This design was run with modified .lib files in place of the original ASAP7 PDK's. Gate delays, capacitances and power were changed (see the excerpt below), so these are not the results of the original ASAP7. The PDK's .lef, .gds and wire RC files are unchanged.

$ cat src/rtl/bus_arbiter_rr.sv
`default_nettype none
// ============================================================================
// Module      : bus_arbiter_rr
// Description : N-master bus arbiter for DMA masters sharing the system bus.
//               Fixed-priority or round-robin arbitration (run-time select),
//               bounded burst ownership and a watchdog that reclaims the bus
//               from a stalled slave.
// Ports       : clk        - system clock, rising edge
//               rst_n      - asynchronous active-low reset
//               dma_i      - per-master request, level, active-high
//               ready_i    - slave transfer-complete strobe (used while BUSY)
//               rr_mode_i  - 0 = fixed priority, 1 = round robin
//               grant_o    - one-hot (or zero) grant vector
//               req_o      - bus in use (OR of grant)
//               owner_o    - index of granted master, 0 when no grant
//               timeout_o  - one-cycle pulse after a watchdog release
// Revision    : 1.0 - initial release
// ============================================================================
module bus_arbiter_rr #(
  parameter int N_MASTERS = 8,
  parameter int MAX_BURST = 4,
  parameter int TIMEOUT   = 255
) (
  input  logic                         clk,
  input  logic                         rst_n,
  input  logic [N_MASTERS-1:0]         dma_i,
  input  logic                         ready_i,
  input  logic                         rr_mode_i,
  output logic [N_MASTERS-1:0]         grant_o,
  output logic                         req_o,
  output logic [$clog2(N_MASTERS)-1:0] owner_o,
  output logic                         timeout_o
);

  localparam int IDX_W  = $clog2(N_MASTERS);
  localparam int SCAN_W = IDX_W + 1;
  localparam int BCNT_W = $clog2(MAX_BURST + 1);
  localparam int WCNT_W = $clog2(TIMEOUT + 1);

  localparam logic [SCAN_W-1:0] C_N_MASTERS = SCAN_W'(N_MASTERS);
  localparam logic [IDX_W-1:0]  C_LAST_IDX  = IDX_W'(N_MASTERS - 1);
  localparam logic [BCNT_W-1:0] C_MAX_BURST = BCNT_W'(MAX_BURST);
  localparam logic [WCNT_W-1:0] C_WDOG_LAST = WCNT_W'(TIMEOUT - 1);
  localparam logic [N_MASTERS-1:0] C_ONE    = N_MASTERS'(1);

  typedef enum logic [0:0] {
    S_IDLE = 1'b0,
    S_BUSY = 1'b1
  } state_t;

  state_t                state_q;
  logic [N_MASTERS-1:0]  grant_q;
  logic [IDX_W-1:0]      owner_q;
  logic [IDX_W-1:0]      rr_ptr_q;
  logic [BCNT_W-1:0]     burst_q;
  logic [WCNT_W-1:0]     wdog_q;
  logic                  timeout_q;

  logic                  win_valid_d;
  logic [IDX_W-1:0]      win_idx_d;
  logic [N_MASTERS-1:0]  win_onehot_d;
  logic [IDX_W-1:0]      rr_ptr_d;
  logic [SCAN_W-1:0]     scan_d;

  // Winner select: scan N positions starting at the base (rr_ptr in RR mode,
  // 0 in fixed mode); the first set request found wins. The scan index is one
  // bit wider so base+i can be folded back into range with one subtraction.
  always_comb begin
    win_valid_d = 1'b0;
    win_idx_d   = '0;
    scan_d      = '0;
    for (int i = 0; i < N_MASTERS; i++) begin
      scan_d = (rr_mode_i ? {1'b0, rr_ptr_q} : {SCAN_W{1'b0}}) + SCAN_W'(i);
      if (scan_d >= C_N_MASTERS) begin
        scan_d = scan_d - C_N_MASTERS;
      end
      if (!win_valid_d && dma_i[scan_d[IDX_W-1:0]]) begin
        win_valid_d = 1'b1;
        win_idx_d   = scan_d[IDX_W-1:0];
      end
    end
  end

  assign win_onehot_d = C_ONE << win_idx_d;

  // Pointer to the master after the current owner, wrapping at N_MASTERS-1.
  assign rr_ptr_d = (owner_q == C_LAST_IDX) ? '0 : owner_q + 1'b1;

  always_ff @(posedge clk or negedge rst_n) begin
    if (!rst_n) begin
      state_q   <= S_IDLE;
      grant_q   <= '0;
      owner_q   <= '0;
      rr_ptr_q  <= '0;
      burst_q   <= '0;
      wdog_q    <= '0;
      timeout_q <= 1'b0;
    end else begin
      timeout_q <= 1'b0;
      case (state_q)
        S_IDLE: begin
          if (win_valid_d) begin
            state_q <= S_BUSY;
            grant_q <= win_onehot_d;
            owner_q <= win_idx_d;
            burst_q <= '0;
            wdog_q  <= '0;
          end
        end
        S_BUSY: begin
          if (!dma_i[owner_q]) begin
            // Owner abandoned the bus.
            state_q  <= S_IDLE;
            rr_ptr_q <= rr_ptr_d;
          end else if (ready_i) begin
            // Owner request is known high here, so only the burst limit matters.
            if ((burst_q + 1'b1) < C_MAX_BURST) begin
              burst_q <= burst_q + 1'b1;
              wdog_q  <= '0;
            end else begin
              state_q  <= S_IDLE;
              rr_ptr_q <= rr_ptr_d;
            end
          end else if (wdog_q == C_WDOG_LAST) begin
            state_q   <= S_IDLE;
            rr_ptr_q  <= rr_ptr_d;
            timeout_q <= 1'b1;
          end else begin
            wdog_q <= wdog_q + 1'b1;
          end
        end
        default: state_q <= S_IDLE;
      endcase
    end
  end

  // IDLE grant is combinational so a request is granted in the same cycle.
  // Reset gates the outputs directly because IDLE would otherwise pass the
  // live request vector through while rst_n is held low.
  always_comb begin
    grant_o = '0;
    owner_o = '0;
    if (rst_n) begin
      if (state_q == S_BUSY) begin
        grant_o = grant_q;
        owner_o = owner_q;
      end else if (win_valid_d) begin
        grant_o = win_onehot_d;
        owner_o = win_idx_d;
      end
    end
  end

  assign req_o     = |grant_o;
  assign timeout_o = timeout_q;

endmodule
`default_nettype wire

$ cat config.mk
export PLATFORM = asap7
export DESIGN_NAME = bus_arbiter_rr
export DESIGN_NICKNAME = d
export VERILOG_FILES = /design/src/rtl/bus_arbiter_rr.sv
export SDC_FILE = /design/constraint.sdc
export NUM_CORES = 1
export LEC_CHECK = 0
export ABC_AREA = 1
export BUFFER_PORTS_ARGS = -buffer_cell BUFx2_ASAP7_75t_R
export CAP_MARGIN = 20
export CORE_MARGIN = 2.5
export CORE_UTILIZATION = 55
export CORNER = TC
export CTS_CLUSTER_SIZE = 24
export DETAILED_ROUTE_END_ITERATION = 7
export GPL_TIMING_DRIVEN = 0
export PLACE_DENSITY = 0.83
export REMOVE_ABC_BUFFERS = 1
export SETUP_SLACK_MARGIN = 40.0
export SLEW_MARGIN = 20
export SYNTH_ARGS = -nofsm -noshare
export SYNTH_HDL_FRONTEND = slang
export SYNTH_SLANG_ARGS = --single-unit
export TC_NLDM_LIB_FILES = /design/modified/asap7sc7p5t_AO_RVT_TT_nldm_211120.lib /design/modified/asap7sc7p5t_INVBUF_RVT_TT_nldm_220122.lib /design/modified/asap7sc7p5t_OA_RVT_TT_nldm_211120.lib /design/modified/asap7sc7p5t_SIMPLE_RVT_TT_nldm_211120.lib /design/modified/asap7sc7p5t_SEQ_RVT_TT_nldm_220123.lib
$ cat constraint.sdc
# times in ps, capacitances in fF
create_clock -name clk -period 655 [get_ports clk]
set_input_delay 0 -clock clk [delete_from_list [all_inputs] [get_ports clk]]
set_output_delay 0 -clock clk [all_outputs]
set_load 0.5 [all_outputs]
$ cat asap7_excerpts/config.mk
# Excerpt of asap7/config.mk
# The design's config.mk overrides what is set with ?=.
export DONT_USE_CELLS          = *x1p*_ASAP7* *xp*_ASAP7*
export DONT_USE_CELLS          += SDF* ICG*
export IO_PLACER_H             ?= M4
export IO_PLACER_V             ?= M5
export MIN_ROUTING_LAYER       ?= M2
export MIN_CLK_ROUTING_LAYER   ?= M4
export MAX_ROUTING_LAYER       ?= M7
$ cat asap7_excerpts/tech.lef
# Excerpt of asap7/lef/asap7_tech_1x_201209.lef
LAYER M1
  TYPE ROUTING ;
  DIRECTION VERTICAL ;
  PITCH 0.036 ;
  WIDTH 0.018 ;
END M1
LAYER M2
  TYPE ROUTING ;
  DIRECTION HORIZONTAL ;
  WIDTH 0.018 ;
  PITCH 0.045 0.036 ;
END M2
LAYER M3
  TYPE ROUTING ;
  DIRECTION VERTICAL ;
  PITCH 0.036 ;
  WIDTH 0.018 ;
END M3
LAYER M4
  TYPE ROUTING ;
  DIRECTION HORIZONTAL ;
  PITCH 0.048 ;
  WIDTH 0.024 ;
END M4
LAYER M5
  TYPE ROUTING ;
  DIRECTION VERTICAL ;
  PITCH 0.048 ;
  WIDTH 0.024 ;
END M5
LAYER M6
  TYPE ROUTING ;
  DIRECTION HORIZONTAL ;
  PITCH 0.064 ;
  WIDTH 0.032 ;
END M6
LAYER M7
  TYPE ROUTING ;
  DIRECTION VERTICAL ;
  PITCH 0.064 ;
  WIDTH 0.032 ;
  TYPE ROUTING ;
  DIRECTION VERTICAL ;
END M7
# Excerpt of asap7/lef/asap7sc7p5t_28_R_1x_220121a.lef
SITE asap7sc7p5t
  CLASS CORE ;
  SIZE 0.054 BY 0.270 ;
END asap7sc7p5t
$ cat asap7_excerpts/setRC.tcl
# Excerpt of asap7/setRC.tcl
# kohm/um and fF/um, for estimates until the routed wires are extracted.
set_layer_rc -layer M2 -resistance 4.62311E-02 -capacitance 1.84542E-01
set_layer_rc -layer M3 -resistance 3.63251E-02 -capacitance 1.53955E-01
set_layer_rc -layer M4 -resistance 2.03083E-02 -capacitance 1.89434E-01
set_layer_rc -layer M5 -resistance 1.93005E-02 -capacitance 1.71593E-01
set_layer_rc -layer M6 -resistance 1.18619E-02 -capacitance 1.76146E-01
set_layer_rc -layer M7 -resistance 1.25311E-02 -capacitance 1.47030E-01
set_wire_rc -signal -resistance 3.23151E-02 -capacitance 1.73323E-01
set_wire_rc -clock -resistance 5.13971E-02 -capacitance 1.44549E-01
$ cat asap7_excerpts/modified/cells.lib
/* modified .lib (not the original values) */
/* An excerpt, not the whole library; the values are the modified ones that the flow read. It holds,
   for a selection of cell families, the type with the most total area after synthesis of the first
   run. Some cells of the worst setup path after layout of the first run are included. Delay tables
   are given for some arcs of that path, cut to the rows and columns near its slews and loads.
   Further tables are examples, with their first few index points only. Units and nominal
   conditions, the same in each file, are given once. Other cells, attributes and tables are
   omitted. */
/* /design/modified/asap7sc7p5t_AO_RVT_TT_nldm_211120.lib (modified) */
library (asap7sc7p5t_AO_RVT_TT_nldm_211120) {
  delay_model : table_lookup;
  capacitive_load_unit (1,ff);
  leakage_power_unit : "1pW";
  time_unit : "1ps";
  voltage_unit : "1V";
  nom_voltage : 0.7;
  lu_table_template (delay_template_7x7_x1) {
    variable_1 : input_net_transition;
    variable_2 : total_output_net_capacitance;
  }
  cell (AO21x1_ASAP7_75t_R) {
    area : 0.08748;
    leakage_power () {
      value : 97.0664;
    }
    pin (Y) {
      direction : output;
      function : "(A1 * A2) + (B)";
      max_capacitance : 46.08;
      timing () {
        related_pin : "A1";
        timing_sense : positive_unate;
        timing_type : combinational;
        cell_rise (delay_template_7x7_x1) {
          index_1 ("5, 10");
          index_2 ("0.72, 1.44");
          values ( \
            "22.0453, 26.3723", \
            "23.5102, 27.835" \
          );
        }
      }
    }
    pin (A1) {
      direction : input;
      capacitance : 0.733953;
    }
    pin (A2) {
      direction : input;
      capacitance : 0.752426;
    }
    pin (B) {
      direction : input;
      capacitance : 0.753373;
    }
  }
}
/* /design/modified/asap7sc7p5t_INVBUF_RVT_TT_nldm_220122.lib (modified) */
library (asap7sc7p5t_INVBUF_RVT_TT_nldm_211120) {
  lu_table_template (delay_template_7x7_x1) {
    variable_1 : input_net_transition;
    variable_2 : total_output_net_capacitance;
  }
  cell (BUFx12f_ASAP7_75t_R) {
    area : 0.26244;
    leakage_power () {
      value : 982.254;
    }
    pin (Y) {
      direction : output;
      function : "A";
      max_capacitance : 368.64;
    }
    pin (A) {
      direction : input;
      capacitance : 2.06173;
    }
  }
  cell (BUFx4f_ASAP7_75t_R) {
    area : 0.11664;
    pin (Y) {
      direction : output;
      function : "A";
      max_capacitance : 184.32;
      timing () {
        related_pin : "A";
        timing_sense : positive_unate;
        timing_type : combinational;
        cell_fall (delay_template_7x7_x1) {
          index_1 ("40, 80");
          index_2 ("2.88, 5.76, 11.52");
          values ( \
            "56.5475, 62.6294, 72.9234", \
            "73.055, 79.5586, 90.1648" \
          );
        }
      }
    }
    pin (A) {
      direction : input;
      capacitance : 0.883687;
    }
  }
  cell (INVx1_ASAP7_75t_R) {
    area : 0.04374;
    leakage_power () {
      value : 44.5082;
    }
    pin (Y) {
      direction : output;
      function : "!A";
      max_capacitance : 46.08;
    }
    pin (A) {
      direction : input;
      capacitance : 0.731515;
    }
  }
  cell (INVx4_ASAP7_75t_R) {
    area : 0.08748;
    pin (Y) {
      direction : output;
      function : "!A";
      max_capacitance : 184.32;
      timing () {
        related_pin : "A";
        timing_sense : negative_unate;
        timing_type : combinational;
        cell_fall (delay_template_7x7_x1) {
          index_1 ("20, 40");
          index_2 ("2.88, 5.76, 11.52");
          values ( \
            "16.3717, 22.0733, 30.8488", \
            "21.442, 29.4145, 41.2213" \
          );
        }
      }
    }
    pin (A) {
      direction : input;
      capacitance : 2.75701;
    }
  }
}
/* /design/modified/asap7sc7p5t_OA_RVT_TT_nldm_211120.lib (modified) */
library (asap7sc7p5t_OA_RVT_TT_nldm_211120) {
  lu_table_template (delay_template_7x7_x1) {
    variable_1 : input_net_transition;
    variable_2 : total_output_net_capacitance;
  }
  power_lut_template (power_template_7x7_x1) {
    variable_1 : input_transition_time;
    variable_2 : total_output_net_capacitance;
  }
  cell (OAI21x1_ASAP7_75t_R) {
    area : 0.11664;
    leakage_power () {
      value : 93.857;
    }
    pin (Y) {
      direction : output;
      function : "(!A1 * !A2) + (!B)";
      max_capacitance : 46.08;
      timing () {
        related_pin : "A1";
        timing_sense : negative_unate;
        timing_type : combinational;
        cell_rise (delay_template_7x7_x1) {
          index_1 ("10, 20, 40");
          index_2 ("0.72, 1.44");
          values ( \
            "15.6402, 19.4396", \
            "19.7937, 23.7904", \
            "25.7309, 31.0061" \
          );
        }
      }
      internal_power () {
        related_pin : "B";
        when : "(!A1 * A2)";
        rise_power (power_template_7x7_x1) {
          index_1 ("5, 10");
          index_2 ("0.72, 1.44");
          values ( \
            "0.544026, 0.549869", \
            "0.528179, 0.538762" \
          );
        }
      }
    }
    pin (A1) {
      direction : input;
      capacitance : 0.990036;
    }
    pin (A2) {
      direction : input;
      capacitance : 0.847722;
    }
    pin (B) {
      direction : input;
      capacitance : 1.11311;
    }
  }
}
/* /design/modified/asap7sc7p5t_SIMPLE_RVT_TT_nldm_211120.lib (modified) */
library (asap7sc7p5t_SIMPLE_RVT_TT_nldm_211120) {
  lu_table_template (delay_template_7x7_x1) {
    variable_1 : input_net_transition;
    variable_2 : total_output_net_capacitance;
  }
  power_lut_template (power_template_7x7_x1) {
    variable_1 : input_transition_time;
    variable_2 : total_output_net_capacitance;
  }
  cell (AND2x2_ASAP7_75t_R) {
    area : 0.08748;
    leakage_power () {
      value : 119.829;
    }
    pin (Y) {
      direction : output;
      function : "(A * B)";
      max_capacitance : 92.16;
      timing () {
        related_pin : "A";
        timing_sense : positive_unate;
        timing_type : combinational;
        cell_rise (delay_template_7x7_x1) {
          index_1 ("5, 10, 20");
          index_2 ("1.44, 2.88");
          values ( \
            "39.2432, 46.4796", \
            "41.6894, 48.904", \
            "46.3516, 53.5538" \
          );
        }
      }
    }
    pin (A) {
      direction : input;
      capacitance : 0.546158;
    }
    pin (B) {
      direction : input;
      capacitance : 0.594744;
    }
  }
  cell (NAND2x1_ASAP7_75t_R) {
    area : 0.08748;
    leakage_power () {
      value : 99.4467;
    }
    pin (Y) {
      direction : output;
      function : "(!A) + (!B)";
      max_capacitance : 46.08;
      internal_power () {
        related_pin : "B";
        rise_power (power_template_7x7_x1) {
          index_1 ("5, 10, 20");
          index_2 ("0.72, 1.44");
          values ( \
            "0.22104, 0.229833", \
            "0.212344, 0.219233", \
            "0.203742, 0.208984" \
          );
        }
      }
    }
    pin (A) {
      direction : input;
      capacitance : 1.00999;
    }
    pin (B) {
      direction : input;
      capacitance : 1.01014;
    }
  }
  cell (NAND3x2_ASAP7_75t_R) {
    area : 0.2916;
    pin (Y) {
      direction : output;
      function : "(!A) + (!B) + (!C)";
      max_capacitance : 92.16;
      timing () {
        related_pin : "A";
        timing_sense : negative_unate;
        timing_type : combinational;
        cell_rise (delay_template_7x7_x1) {
          index_1 ("10, 20, 40");
          index_2 ("2.88, 5.76, 11.52");
          values ( \
            "15.9404, 22.4517, 35.0331", \
            "19.682, 26.2102, 38.9187", \
            "26.0906, 33.822, 46.4328" \
          );
        }
      }
    }
    pin (A) {
      direction : input;
      capacitance : 2.69672;
    }
    pin (B) {
      direction : input;
      capacitance : 2.63606;
    }
    pin (C) {
      direction : input;
      capacitance : 2.43236;
    }
  }
  cell (NOR2x1_ASAP7_75t_R) {
    area : 0.08748;
    leakage_power () {
      value : 89.4485;
    }
    pin (Y) {
      direction : output;
      function : "(!A * !B)";
      max_capacitance : 46.08;
      timing () {
        related_pin : "B";
        timing_sense : negative_unate;
        timing_type : combinational;
        cell_fall (delay_template_7x7_x1) {
          index_1 ("20, 40");
          index_2 ("0.72, 1.44");
          values ( \
            "23.3642, 29.6682", \
            "30.5566, 39.1488" \
          );
        }
      }
    }
    pin (A) {
      direction : input;
      capacitance : 1.23167;
    }
    pin (B) {
      direction : input;
      capacitance : 1.25113;
    }
  }
  cell (OR3x1_ASAP7_75t_R) {
    area : 0.08748;
    leakage_power () {
      value : 138.301;
    }
    pin (Y) {
      direction : output;
      function : "(A) + (B) + (C)";
      max_capacitance : 46.08;
      timing () {
        related_pin : "A";
        timing_sense : positive_unate;
        timing_type : combinational;
        cell_rise (delay_template_7x7_x1) {
          index_1 ("5, 10");
          index_2 ("0.72, 1.44");
          values ( \
            "16.897, 20.7835", \
            "19.0251, 22.9043" \
          );
        }
      }
    }
    pin (A) {
      direction : input;
      capacitance : 0.579679;
    }
    pin (B) {
      direction : input;
      capacitance : 0.542001;
    }
    pin (C) {
      direction : input;
      capacitance : 0.542281;
    }
  }
  cell (TIEHIx1_ASAP7_75t_R) {
    area : 0.04374;
    leakage_power () {
      value : 0.99959;
    }
    pin (H) {
      direction : output;
      function : "1";
    }
  }
  cell (XOR2x2_ASAP7_75t_R) {
    area : 0.16038;
    leakage_power () {
      value : 186.65;
    }
    pin (Y) {
      direction : output;
      function : "(A * !B) + (!A * B)";
      max_capacitance : 92.16;
      timing () {
        related_pin : "A";
        timing_sense : positive_unate;
        timing_type : combinational;
        when : "!B";
        cell_rise (delay_template_7x7_x1) {
          index_1 ("5, 10");
          index_2 ("1.44, 2.88");
          values ( \
            "34.9399, 40.8656", \
            "36.7697, 42.6913" \
          );
        }
      }
    }
    pin (A) {
      direction : input;
      capacitance : 1.18788;
    }
    pin (B) {
      direction : input;
      capacitance : 1.25392;
    }
  }
}
/* /design/modified/asap7sc7p5t_SEQ_RVT_TT_nldm_220123.lib (modified) */
library (asap7sc7p5t_SEQ_RVT_TT_nldm_220123) {
  lu_table_template (delay_template_7x7) {
    variable_1 : input_net_transition;
    variable_2 : total_output_net_capacitance;
  }
  power_lut_template (passive_power_template_7x1) {
    variable_1 : input_transition_time;
  }
  cell (DFFASRHQNx1_ASAP7_75t_R) {
    area : 0.37908;
    leakage_power () {
      value : 216.416;
    }
    pin (QN) {
      direction : output;
      function : "IQN";
      max_capacitance : 46.08;
      timing () {
        related_pin : "CLK";
        timing_sense : non_unate;
        timing_type : rising_edge;
        cell_fall (delay_template_7x7) {
          index_1 ("80, 160");
          index_2 ("5.76, 11.52, 23.04");
          values ( \
            "123.546, 150.38, 198.435", \
            "137.447, 164.258, 212.321" \
          );
        }
      }
    }
    pin (CLK) {
      direction : input;
      capacitance : 0.462899;
      internal_power () {
        when : "(!D * !RESETN * !SETN * !QN)";
        rise_power (passive_power_template_7x1) {
          index_1 ("5, 10, 20");
          values ( \
            "0.37916, 0.375033, 0.368104" \
          );
        }
      }
    }
    pin (D) {
      direction : input;
      capacitance : 0.561679;
    }
    pin (RESETN) {
      direction : input;
      capacitance : 0.73979;
    }
    pin (SETN) {
      direction : input;
      capacitance : 1.07945;
    }
    ff (IQN,IQNN) {
      clear : "!SETN";
      clocked_on : "CLK";
      next_state : "!D";
      preset : "!RESETN";
    }
  }
}
The following results are with the modified .lib, not the original.
Word-level counts from Yosys, hierarchy flattened
Cells that the tools add are included.

operators by class
  add/subtract/negate cells = 18
  order comparisons = 18
  equal/unequal tests = 10
  shifts and indexed selects = 1
  mux-type cells = 75
  bitwise operators = 1
  reductions and logical operators = 19

operator list
  operator               number
  $mux W3                29
  $mux W8                8
  $lt A3 B4 Y1 const B   9
  $ge A4 B4 Y1 const B   8
  $bmux W1 S3            9
  $mux W1                26
  $sub A3 B1 Y3 const B  8
  $add A3 B3 Y4 const B  4
  $pmux W8 S2            1
  $add A3 B2 Y4 const B  2
  $add A8 B1 Y8 const B  1
  $eq A8 B8 Y1 const B   1
  $reduce_and A4 Y1      2
  $reduce_or A8 Y1       1
  $shl A1 B3 Y8 const A  1
  $logic_and A1 B1 Y1    7
  $logic_not A1 Y1       7
  $add A3 B1 Y3 const B  2
  $ne A3 B2 Y1 const B   2
  $ne A3 B3 Y1 const B   2
  $pmux W3 S2            1
  $add A3 B1 Y4 const B  1
  $ne A2 B1 Y1 const B   2
  $ne A2 B2 Y1 const B   2
  other kinds (6)        6

word-level totals
  flip-flop bits (word level) = 27
  input bits = 12
  output and inout bits = 13
  logic and storage cells = 149

Logic depth before layout (Yosys ltp)
Gate-level depths: netlist of the first run.

  depth in word-level cells = 32
  mapped depth = 24
  mapped depth without buffers = 23

Worst setup path after synthesis of the first run
Ideal clock, no wire load.

  path type = flip-flop to flip-flop
  start point = reg rr_ptr_q[0]
  end point = reg owner_q[2]
  library setup time = 28.3 ps
  data arrival time = 689.7 ps
  required time = 626.7 ps
  slack = -63.0 ps
  cell stages (with the launch flop) = 21
  buffers on the path = 2
  period minus slack after synthesis = 718.0 ps
  cells stage by stage = DFFASRHQNx1 BUFx12f INVx8 NAND2x2 NAND2x2 NAND2x2 INVx8 NAND2x2 NAND3x1 NAND2x1 NAND3x1 INVx2 NAND3x2 INVx4 NAND3x2 INVx3 NAND2x1 NAND2x1 INVx1 BUFx2 OA21x2

between the ends
  longest elaborated chain between the ends = 28
  elaborated cells between the ends (all ways) = 79
  classes of those cells = add/sub: 15; order compare: 8; mux: 41; reduce/logical: 15

ends and longest elaborated chain
  item                                                    line  source
  from (decl)                                             54    logic [IDX_W-1:0] rr_ptr_q;
  from (signal assigned)                                  114   rr_ptr_q <= rr_ptr_d;
  from (signal assigned)                                  122   rr_ptr_q <= rr_ptr_d;
  from (signal assigned)                                  126   rr_ptr_q <= rr_ptr_d;
  $mux W3 *                                               73    scan_d = (rr_mode_i ? {1'b0, rr_ptr_q} : {SCAN_W{1'b0}}) + SCAN_W'(i);
  branches (longest 27 deep; another with $add A3 B1 Y4)  n/a
  to (signal assigned)                                    105   owner_q <= win_idx_d;
  to (decl)                                               53    logic [IDX_W-1:0] owner_q;

Every way passes the cells marked *. The select of a mux whose other input is x is not followed.
A chain may end at the register's enable or synchronous reset.

Final worst setup path of the first run
  start point = reg rr_ptr_q[0]
  end point = out req_o

between the ends
  longest elaborated chain between the ends = 32
  elaborated cells between the ends (all ways) = 83
  classes of those cells = add/sub: 15; order compare: 8; shift: 1; mux: 44; reduce/logical: 15

ends and longest elaborated chain
  item                                                    line  source
  $mux W3 *                                               73
  branches (longest 27 deep; another with $add A3 B1 Y4)  n/a
  $mux W8 *                                               147   end else if (win_valid_d) begin
  $mux W8 *                                               144   if (state_q == S_BUSY) begin
  $mux W8 *                                               143   if (rst_n) begin
  $reduce_or A8 Y1 *                                      154   assign req_o = |grant_o;
  to (decl)                                               30    output logic req_o,

Marked as above.

Use of the excerpt's cells after synthesis of the first run
instances and area
  cell type         number  area of all instances (sq um)
  DFFASRHQNx1       27      10.235
  NAND2x1           65      5.686
  OAI21x1           32      3.732
  NAND3x2           8       2.333
  AO21x1            25      2.187
  INVx1             44      1.925
  OR3x1             17      1.487
  AND2x2            12      1.050
  NOR2x1            9       0.787
  BUFx12f           2       0.525
  XOR2x2            2       0.321
  INVx4             2       0.175
  BUFx4f            1       0.117
  TIEHIx1           1       0.044
  other types (21)  110     13.676
  all cells         357     44.279

Slew, load and delay along the final worst setup path of the first run
Extracted parasitics: loads include the wires, and delays are computed at the effective capacitance, not at the whole load.

start of the path
  path type = flip-flop to output port
  clock arrival at the launching flip-flop = 105.7 ps

arcs
  cell type    timing arc  edges         input wire delay (ps)  input transition (ps)  fanout  load capacitance (fF)  arc delay (ps)
  DFFASRHQNx1  CLK to QN   rise to fall  0.0                    89.0                   2       6.25                   127.1
  INVx8        A to Y      fall to rise  0.5                    76.0                   4       7.64                   37.2
  NAND2x2      B to Y      rise to fall  0.5                    44.6                   8       12.33                  36.9
  BUFx4f       A to Y      fall to fall  2.3                    74.5                   4       4.13                   73.4
  OAI21x1      A2 to Y     fall to rise  0.4                    27.7                   1       1.12                   22.9
  NAND2x1      B to Y      rise to fall  0.1                    33.0                   2       2.51                   21.0
  NAND3x1      B to Y      fall to rise  0.5                    29.4                   2       2.65                   30.9
  NAND2x1      A to Y      rise to fall  0.3                    50.1                   2       2.18                   21.6
  NAND3x1      A to Y      fall to rise  0.1                    26.0                   2       2.24                   24.9
  INVx2        A to Y      rise to fall  0.2                    42.2                   1       2.72                   28.8
  NAND3x2      A to Y      fall to rise  0.1                    32.3                   2       3.42                   24.9
  INVx4        A to Y      rise to fall  0.3                    34.7                   2       3.95                   22.7
  NAND3x2      A to Y      fall to rise  0.3                    25.8                   2       3.48                   22.9
  INVx4        A to Y      rise to fall  0.3                    34.1                   3       3.73                   22.0
  NAND3x1      B to Y      fall to rise  0.3                    24.7                   1       2.69                   29.2
  NAND3x2      C to Y      rise to fall  0.4                    44.1                   5       9.24                   28.7
  INVx5        A to Y      fall to rise  1.6                    43.8                   3       5.75                   31.8
  NAND2x2      B to Y      rise to fall  0.7                    36.8                   3       3.57                   19.0
  OAI21x1      A1 to Y     fall to rise  0.4                    23.2                   1       1.12                   23.0
  NAND2x1      B to Y      rise to fall  0.1                    32.2                   2       1.86                   18.2
  NAND2x1      A to Y      fall to rise  0.1                    21.8                   1       1.42                   20.6
  NOR2x1       B to Y      rise to fall  0.1                    22.7                   1       1.12                   27.9
  NAND2x1      B to Y      fall to rise  0.1                    31.1                   1       0.75                   17.1
  BUFx3        A to Y      rise to rise  0.1                    17.5                   1       0.77                   35.8

end of the path
  data arrival time = 883.9 ps
  required time = 655.0 ps
  slack = -228.9 ps

The following results are with the modified .lib, not the original.
==> flow_summary.ini, run 1 <==
[floorplan]
core_area_um2 = 76.98
die_area_um2 = 195.2
start_util_pct = 57.52
placementRows = 32
die_h_um = 13.97
die_w_um = 13.97
ios = 25

[drt]
antenna_left = 0
drt_iter0_markers = 50
drt-total-wl_um = 901
dr_total_vias = 3322
vias_per_cell = 6.527
routedWlPerCell_um = 1.770
drt_first_pass_iters = 4
drc = 0

[cts]
cts_tree = built
clockBufferDepth = 2
cts_root_buffer = BUFx2
clock_latency_ps = 108
cts_buffers = 3
h-tree-depth = 1
cts_sinks = 27
path_clk_slew_ps = 97

[logic_synthesis]
synth_top_cell_by_area = DFFASRHQNx1
synth.distinct_cells = 35
synthesis.area_um2 = 44.28
synth.most_common_cell = NAND2x1
ys_seq_area_share_pct = 23.11
synth.area.top_cells = DFFASRHQNx1 23%, NAND2x1 13%, NAND3x1 11%
avgSynthCellArea_um2 = 0.1240
synthArstFlopShare_pct = 100.0
synthTopCellsByCount = 65 x NAND2x1, 44 x INVx1, 32 x OAI21x1
synth_top_area_share_pct = 23.11
synthFlopType = DFFASRHQNx1
synth_seq_cells = 27
yosysWarnings = 1
netlist_instances = 357

[status]
outcome = finished with violations
violations = negative setup slack

[critical_path]
cp-end-kind = output port
crit_end = req_o
r2r-start = rr_ptr_q[0]
cp.arrival_ps = 884
reg2reg_depth = 20
timing.rr.end = burst_q[1]
critPathKind = flip-flop to output port
crit_path_start_kind = flip-flop
cp-startpoint = rr_ptr_q[0]
cp.required_ps = 655
cp_max_fo = 8
r2r_setup_slack_ps = -123

[timing]
finalHoldViolations = 0
finalCritPeriodShare_pct = 134.9
relSlewSlack_pct = 28.29
tns_ps = -4103
setup_slack_ps = -228.9
worstMarginPinSlew_ps = 229.5
rsz0062_at_grt = yes
fmax_ghz = 1.131
finalSetupViolations = 35
finalClockSkew_ps = 13.13
finalMaxSlewViolations = 0
final.min_clock_period_ps = 883.9

[placement]
gp_congestion = 0.5454
postPlaceCellArea_um2 = 47.50
portBuffers = 24
dp_hpwl_um = 631.6

[power]
switching_share_pct = 47.81
cellPowerDensity_nw_per_um2 = 12300
power.leakage_nw = 40.94
ir_drop_mv = 3.274
internal-power_w = 0.0003437
total_power_w = 0.0006587
p_comb_share_pct = 80.1
sequentialPowerShare_pct = 16.5
p_sw_w = 0.0003149
clock_power_share_pct = 3.4

[layout]
n_antenna_cell = 0
syn_to_final_growth_pct = 20.98
drive_gt1_share_pct = 35.28
nets = 458
fill_cells = 358
final_area_um2 = 53.57

[global_routing]
grt-ovfl-total = 0
grt_pass1_vias = 3142
grt_usage_pct = 5.612
grt_max_degree = 28
grt_first_pass_wirelength_um = 1478

[worst_hold_path]
hp-start = dma_i[3]
hp-class = primary input to flip-flop

[run]
maxCapViolations = 0
[worst max-delay path, stage by stage, from the launching register on]
cell,delay (ps)
DFFASRHQNx1,127
INVx8,37
NAND2x2,37
BUFx4f,73
OAI21x1,23
NAND2x1,21
NAND3x1,31
NAND2x1,22
NAND3x1,25
INVx2,29
NAND3x2,25
INVx4,23
NAND3x2,23
INVx4,22
NAND3x1,29
NAND3x2,29
INVx5,32
NAND2x2,19
OAI21x1,23
NAND2x1,18
NAND2x1,21
NOR2x1,28
NAND2x1,17
BUFx3,36
[worst min-delay path by stage]
| stage | slack (ps) | cells past startpoint | endpoint |
|---|---|---|---|
| 2_1_floorplan | -26 | 0 | burst_q[0] |
| 3_3_place_gp | 68 | 1 | grant_q[6] |
| 3_5_place_dp | 43 | 1 | grant_q[6] |
| 4_1_cts | 7 | 6 | timeout_o |
| 5_1_grt | 6 | 6 | timeout_o |
| 6_report | 10 | 6 | timeout_o |
[metrics by stage]
step / std cells / hold WS [ps] / utilization, % / worst slack [ps]
final: 509 / 9.616 / 69.58 / -228.9
after global routing: 509 / 6.377 / 69.58 / -262.1
after CTS: 506 / 7.213 / 69.05 / -223.1
after detailed placement: 459 / 42.56 / 61.70 / -316.8
after global placement: 459 / 68.05 / 61.67 / -310.9
after floorplan: 371 / -26.24 / - / -182.5
[state kept, by name, indices dropped and copies added, names as in the netlist]
register	flops
state_q	1
burst_q	3
grant_q	8
owner_q	3
rr_ptr_q	3
timeout_o	1
wdog_q	8
[cell type report]
| class | instances | area (um2) | share of cell area, % |
|---|---|---|---|
| clock buffers | 3 | 0.2187 | 0.4083 |
| clock inverters | 1 | 0.07290 | 0.1361 |
| inverters | 62 | 3.587 | 6.696 |
| multi-input cells | 256 | 29.57 | 55.20 |
| flip-flops and latches | 27 | 10.24 | 19.11 |
| well taps | 64 | 1.866 | 3.484 |
| tie cells | 27 | 1.181 | 2.205 |
| repair buffers | 69 | 6.838 | 12.77 |
[power groups by stage]
stage / clock network (W) / logic [W] / registers, W
after detailed placement: 0 / 0.000411 / 0.000116
after CTS: 0.0000223 / 0.000513 / 0.000108
after global placement: 0 / 0.000407 / 0.000116
after global routing: 0.0000238 / 0.000548 / 0.000110
final: 0.0000222 / 0.000528 / 0.000109
after floorplan: 0 / 0.000366 / 0.000113
[cell families (layout without fill, tap and decap cells)]
family	after synthesis	after routing	share of synthesized area (%)
buf+inv	74	135	11.13
other cells	1	27	0.09878
flops	27	27	23.11
simple gates	170	171	44.65
compound gates	82	82	19.92
xor+xnor	3	3	1.087
[per-layer routing]
layer / global-route usage [%] / part of all wire (%) / wire length, um
M4: 0.8300 / 6.7 / 60
M7: 0 / 0 / 0
M5: 1.567 / 3.4 / 31
M6: 0 / 0 / 0
M2: 11.28 / 33 / 300
M3: 13.02 / 56 / 508
[cells in the final DEF, fill, tap and decap left out]
cell type / count
INVx2: 11
BUFx2: 20
INVx4: 7
XNOR2x2: 1
AND3x1: 4
INVx5: 2
AND2x2: 11
NOR2x1: 9
AOI21x1: 12
INVx3: 4
BUFx12f: 3
NAND2x1: 60
AO21x1: 25
AND2x4: 3
OR5x1: 1
OA21x2: 7
XOR2x2: 2
INVx8: 2
NAND3x2: 8
DFFASRHQNx1: 27
INVx1: 37
OAI22x1: 3
AO32x1: 1
OR3x2: 1
OR3x1: 17
TIEHIx1: 27
OAI21x1: 32
BUFx4f: 2
OR2x2: 4
BUFx3: 39
NAND2x2: 20
OA211x2: 2
OR4x1: 2
BUFx6f: 8
NAND3x1: 31
[timing repair]
item / CTS / global route
pin swaps: 25 / 13
resized for setup: 43 / 7
setup buffers: 37 / 2
setup endpoints to repair: 38 / 35
gates cloned: 2 / 1
hold buffers: 4 / 0
endpoints found under the hold margin: 31 / 0
(Power assumes the default switching activity.)
==> run 2, diff against run 1 <==
--- a/config.mk
+++ b/config.mk
@@ -8,13 +8,15 @@
 export ABC_AREA = 1
 export BUFFER_PORTS_ARGS = -buffer_cell BUFx2_ASAP7_75t_R
 export CAP_MARGIN = 20
+export CELL_PAD_IN_SITES_DETAIL_PLACEMENT = 1
+export CELL_PAD_IN_SITES_GLOBAL_PLACEMENT = 2
 export CORE_MARGIN = 2.5
-export CORE_UTILIZATION = 55
+export CORE_UTILIZATION = 36
 export CORNER = TC
 export CTS_CLUSTER_SIZE = 24
 export DETAILED_ROUTE_END_ITERATION = 7
 export GPL_TIMING_DRIVEN = 0
-export PLACE_DENSITY = 0.83
+export PLACE_DENSITY = 0.82
 export REMOVE_ABC_BUFFERS = 1
 export SETUP_SLACK_MARGIN = 40.0
 export SLEW_MARGIN = 20
The following results are with the modified .lib, not the original.
==> flow_summary.ini, run 2 (synthesis results as in run 1) <==
[drt]
dr_total_vias = 3284
drt_first_pass_iters = 2
route.m3.wl_um = 540
drt_iter0_markers = 52
vias_per_cell = 6.059
drt-total-wl_um = 967
drc = 0
wl_m4_um = 34
routedWlPerCell_um = 1.784
m2_length_um = 369
antenna_left = 0

[layout]
drive_gt1_share_pct = 38.96
n_antenna_cell = 0
final_cell_mix = 59 x NAND2x1, 50 x BUFx3, 37 x INVx1
final_common_cell = NAND2x1
syn_to_final_growth_pct = 27.73
nets = 475
top_regs = grant_q x8, wdog_q x8
instances_no_fill = 542
fill_cells = 804

[power]
cellPowerDensity_nw_per_um2 = 12360
total_power_w = 0.0006988
ir_drop_mv = 4.694
power.leakage_nw = 45.10

[critical_path]
timing.rr.end = grant_q[4]
crit_path_start_kind = flip-flop
reg2reg_depth = 22
critPathKind = flip-flop to output port
cp_max_fo = 8
cp.arrival_ps = 877
r2r_setup_slack_ps = -120
r2r-start = rr_ptr_q[0]
cp-end-kind = output port
cp.required_ps = 655

[timing]
finalHoldViolations = 0
relSlewSlack_pct = 42.61
final.min_clock_period_ps = 876.9
finalMaxSlewViolations = 0
fmax_ghz = 1.140
finalClockSkew_ps = 7.158
finalCritPeriodShare_pct = 133.9
worstMarginPinSlew_ps = 183.6
rsz0062_at_grt = yes
setup_slack_ps = -221.9
whs_ps = 5.687
finalSetupViolations = 35
tns_ps = -3931

[worst_hold_path]
hold_depth = 4
hp-start = ready_i
hold_end = wdog_q[6]
hp-class = primary input to flip-flop

[cts]
cts_sinks = 27
cts_buffers = 3
path_clk_slew_ps = 58
clockBufferDepth = 2
cts_root_buffer = BUFx4
clock_latency_ps = 113
h-tree-depth = 1
cts_tree = built

[global_routing]
grt_max_degree = 28
grt_first_pass_wirelength_um = 1566
grt_pass1_vias = 3193
grt-ovfl-total = 0
grt_usage_pct = 4.454

[floorplan]
die_w_um = 16.09
ios = 25
die_area_um2 = 258.9
start_util_pct = 37.22
core_area_um2 = 119.0
die_h_um = 16.09
placementRows = 40

[run]
maxCapViolations = 0

[status]
outcome = finished with violations
violations = negative setup slack

[placement]
gp_congestion = 0.5226
place_ws_ps = -333.0
dp_hpwl_um = 720.8
portBuffers = 24
place_inst = 475
==> run 2: cell types whose count changed in the layout (fill, tap and decap cells not counted), moves of 3 or more <==
cell	change
BUFx3	+11
BUFx4	+3
BUFx6f	+6
NAND3x2	+3
BUFx2	-3
NAND3x1	-3
==> run 2: power breakdown <==
part           internal, W  switching [W]  total [W]
clock network    0.0000107      0.0000153  0.0000261
registers        0.0000894      0.0000188   0.000108
logic             0.000275       0.000290   0.000564
total             0.000375       0.000324   0.000699
==> run 2: critical path, cell delays in order (launching register included) <==
cell and delay [ps]:
DFFASRHQNx1 119, INVx8 36, NAND2x2 34, BUFx12f 69
NAND2x2 15, OAI21x1 22, NAND2x1 32, NAND3x2 20
AND2x4 58, NAND3x2 24, INVx4 23, OAI21x1 22
NAND2x1 18, NAND2x2 19, INVx3 17, NAND3x2 37
INVx5 28, NAND2x2 25, OAI21x1 16, NAND2x1 26
NAND2x1 15, NOR2x1 29, NAND2x1 12, BUFx3 36
==> run 2: layout make-up <==
type / count / area [um2] / share of cell area (%)
clock buffers: 3 / 0.3062 / 0.5414
clock inverters: 1 / 0.07290 / 0.1289
inverters: 62 / 3.601 / 6.368
multi-input cells: 256 / 30.15 / 53.31
flip-flops and latches: 27 / 10.24 / 18.10
well taps: 80 / 2.333 / 4.125
tie cells: 27 / 1.181 / 2.088
repair buffers: 86 / 8.675 / 15.34
==> run 2: timing repair <==
action                     CTS  global route
gates resized for setup     56             9
setup buffers               42            13
hold endpoints to repair    31             7
pin swaps                   30            17
gates cloned                 1             0
setup endpoints to repair   37            35
hold buffers                 4             1
==> run 2: worst max-delay path by stage <==
stage | from | endpoint | slack (ps) | depth (start not counted)
3_5_place_dp | rr_ptr_q[0] | req_o | -333 | 24
5_1_grt | rr_ptr_q[0] | req_o | -260 | 24
2_1_floorplan | rr_ptr_q[0] | req_o | -183 | 23
6_report | rr_ptr_q[0] | req_o | -222 | 23
3_3_place_gp | rr_ptr_q[0] | req_o | -327 | 24
4_1_cts | rr_ptr_q[0] | req_o | -222 | 24
==> run 2: per-stage QoR <==
step / instance area [um2] / util, %
floorplan: 43.86 / -
global placement: 47.94 / 40.29
detailed placement: 47.97 / 40.32
CTS: 54.68 / 45.96
global route: 56.56 / 47.54
finish: 56.56 / 47.54
==> run 2: layer usage <==
metal	global-route usage [%]	vias up	share of wire [%]
M7	0	-	0
M6	0	0	0
M5	0.8672	0	2.4
M4	0.7029	27	3.5
M3	10.23	84	56
M2	9.372	1847	38
M1	-	1326	-
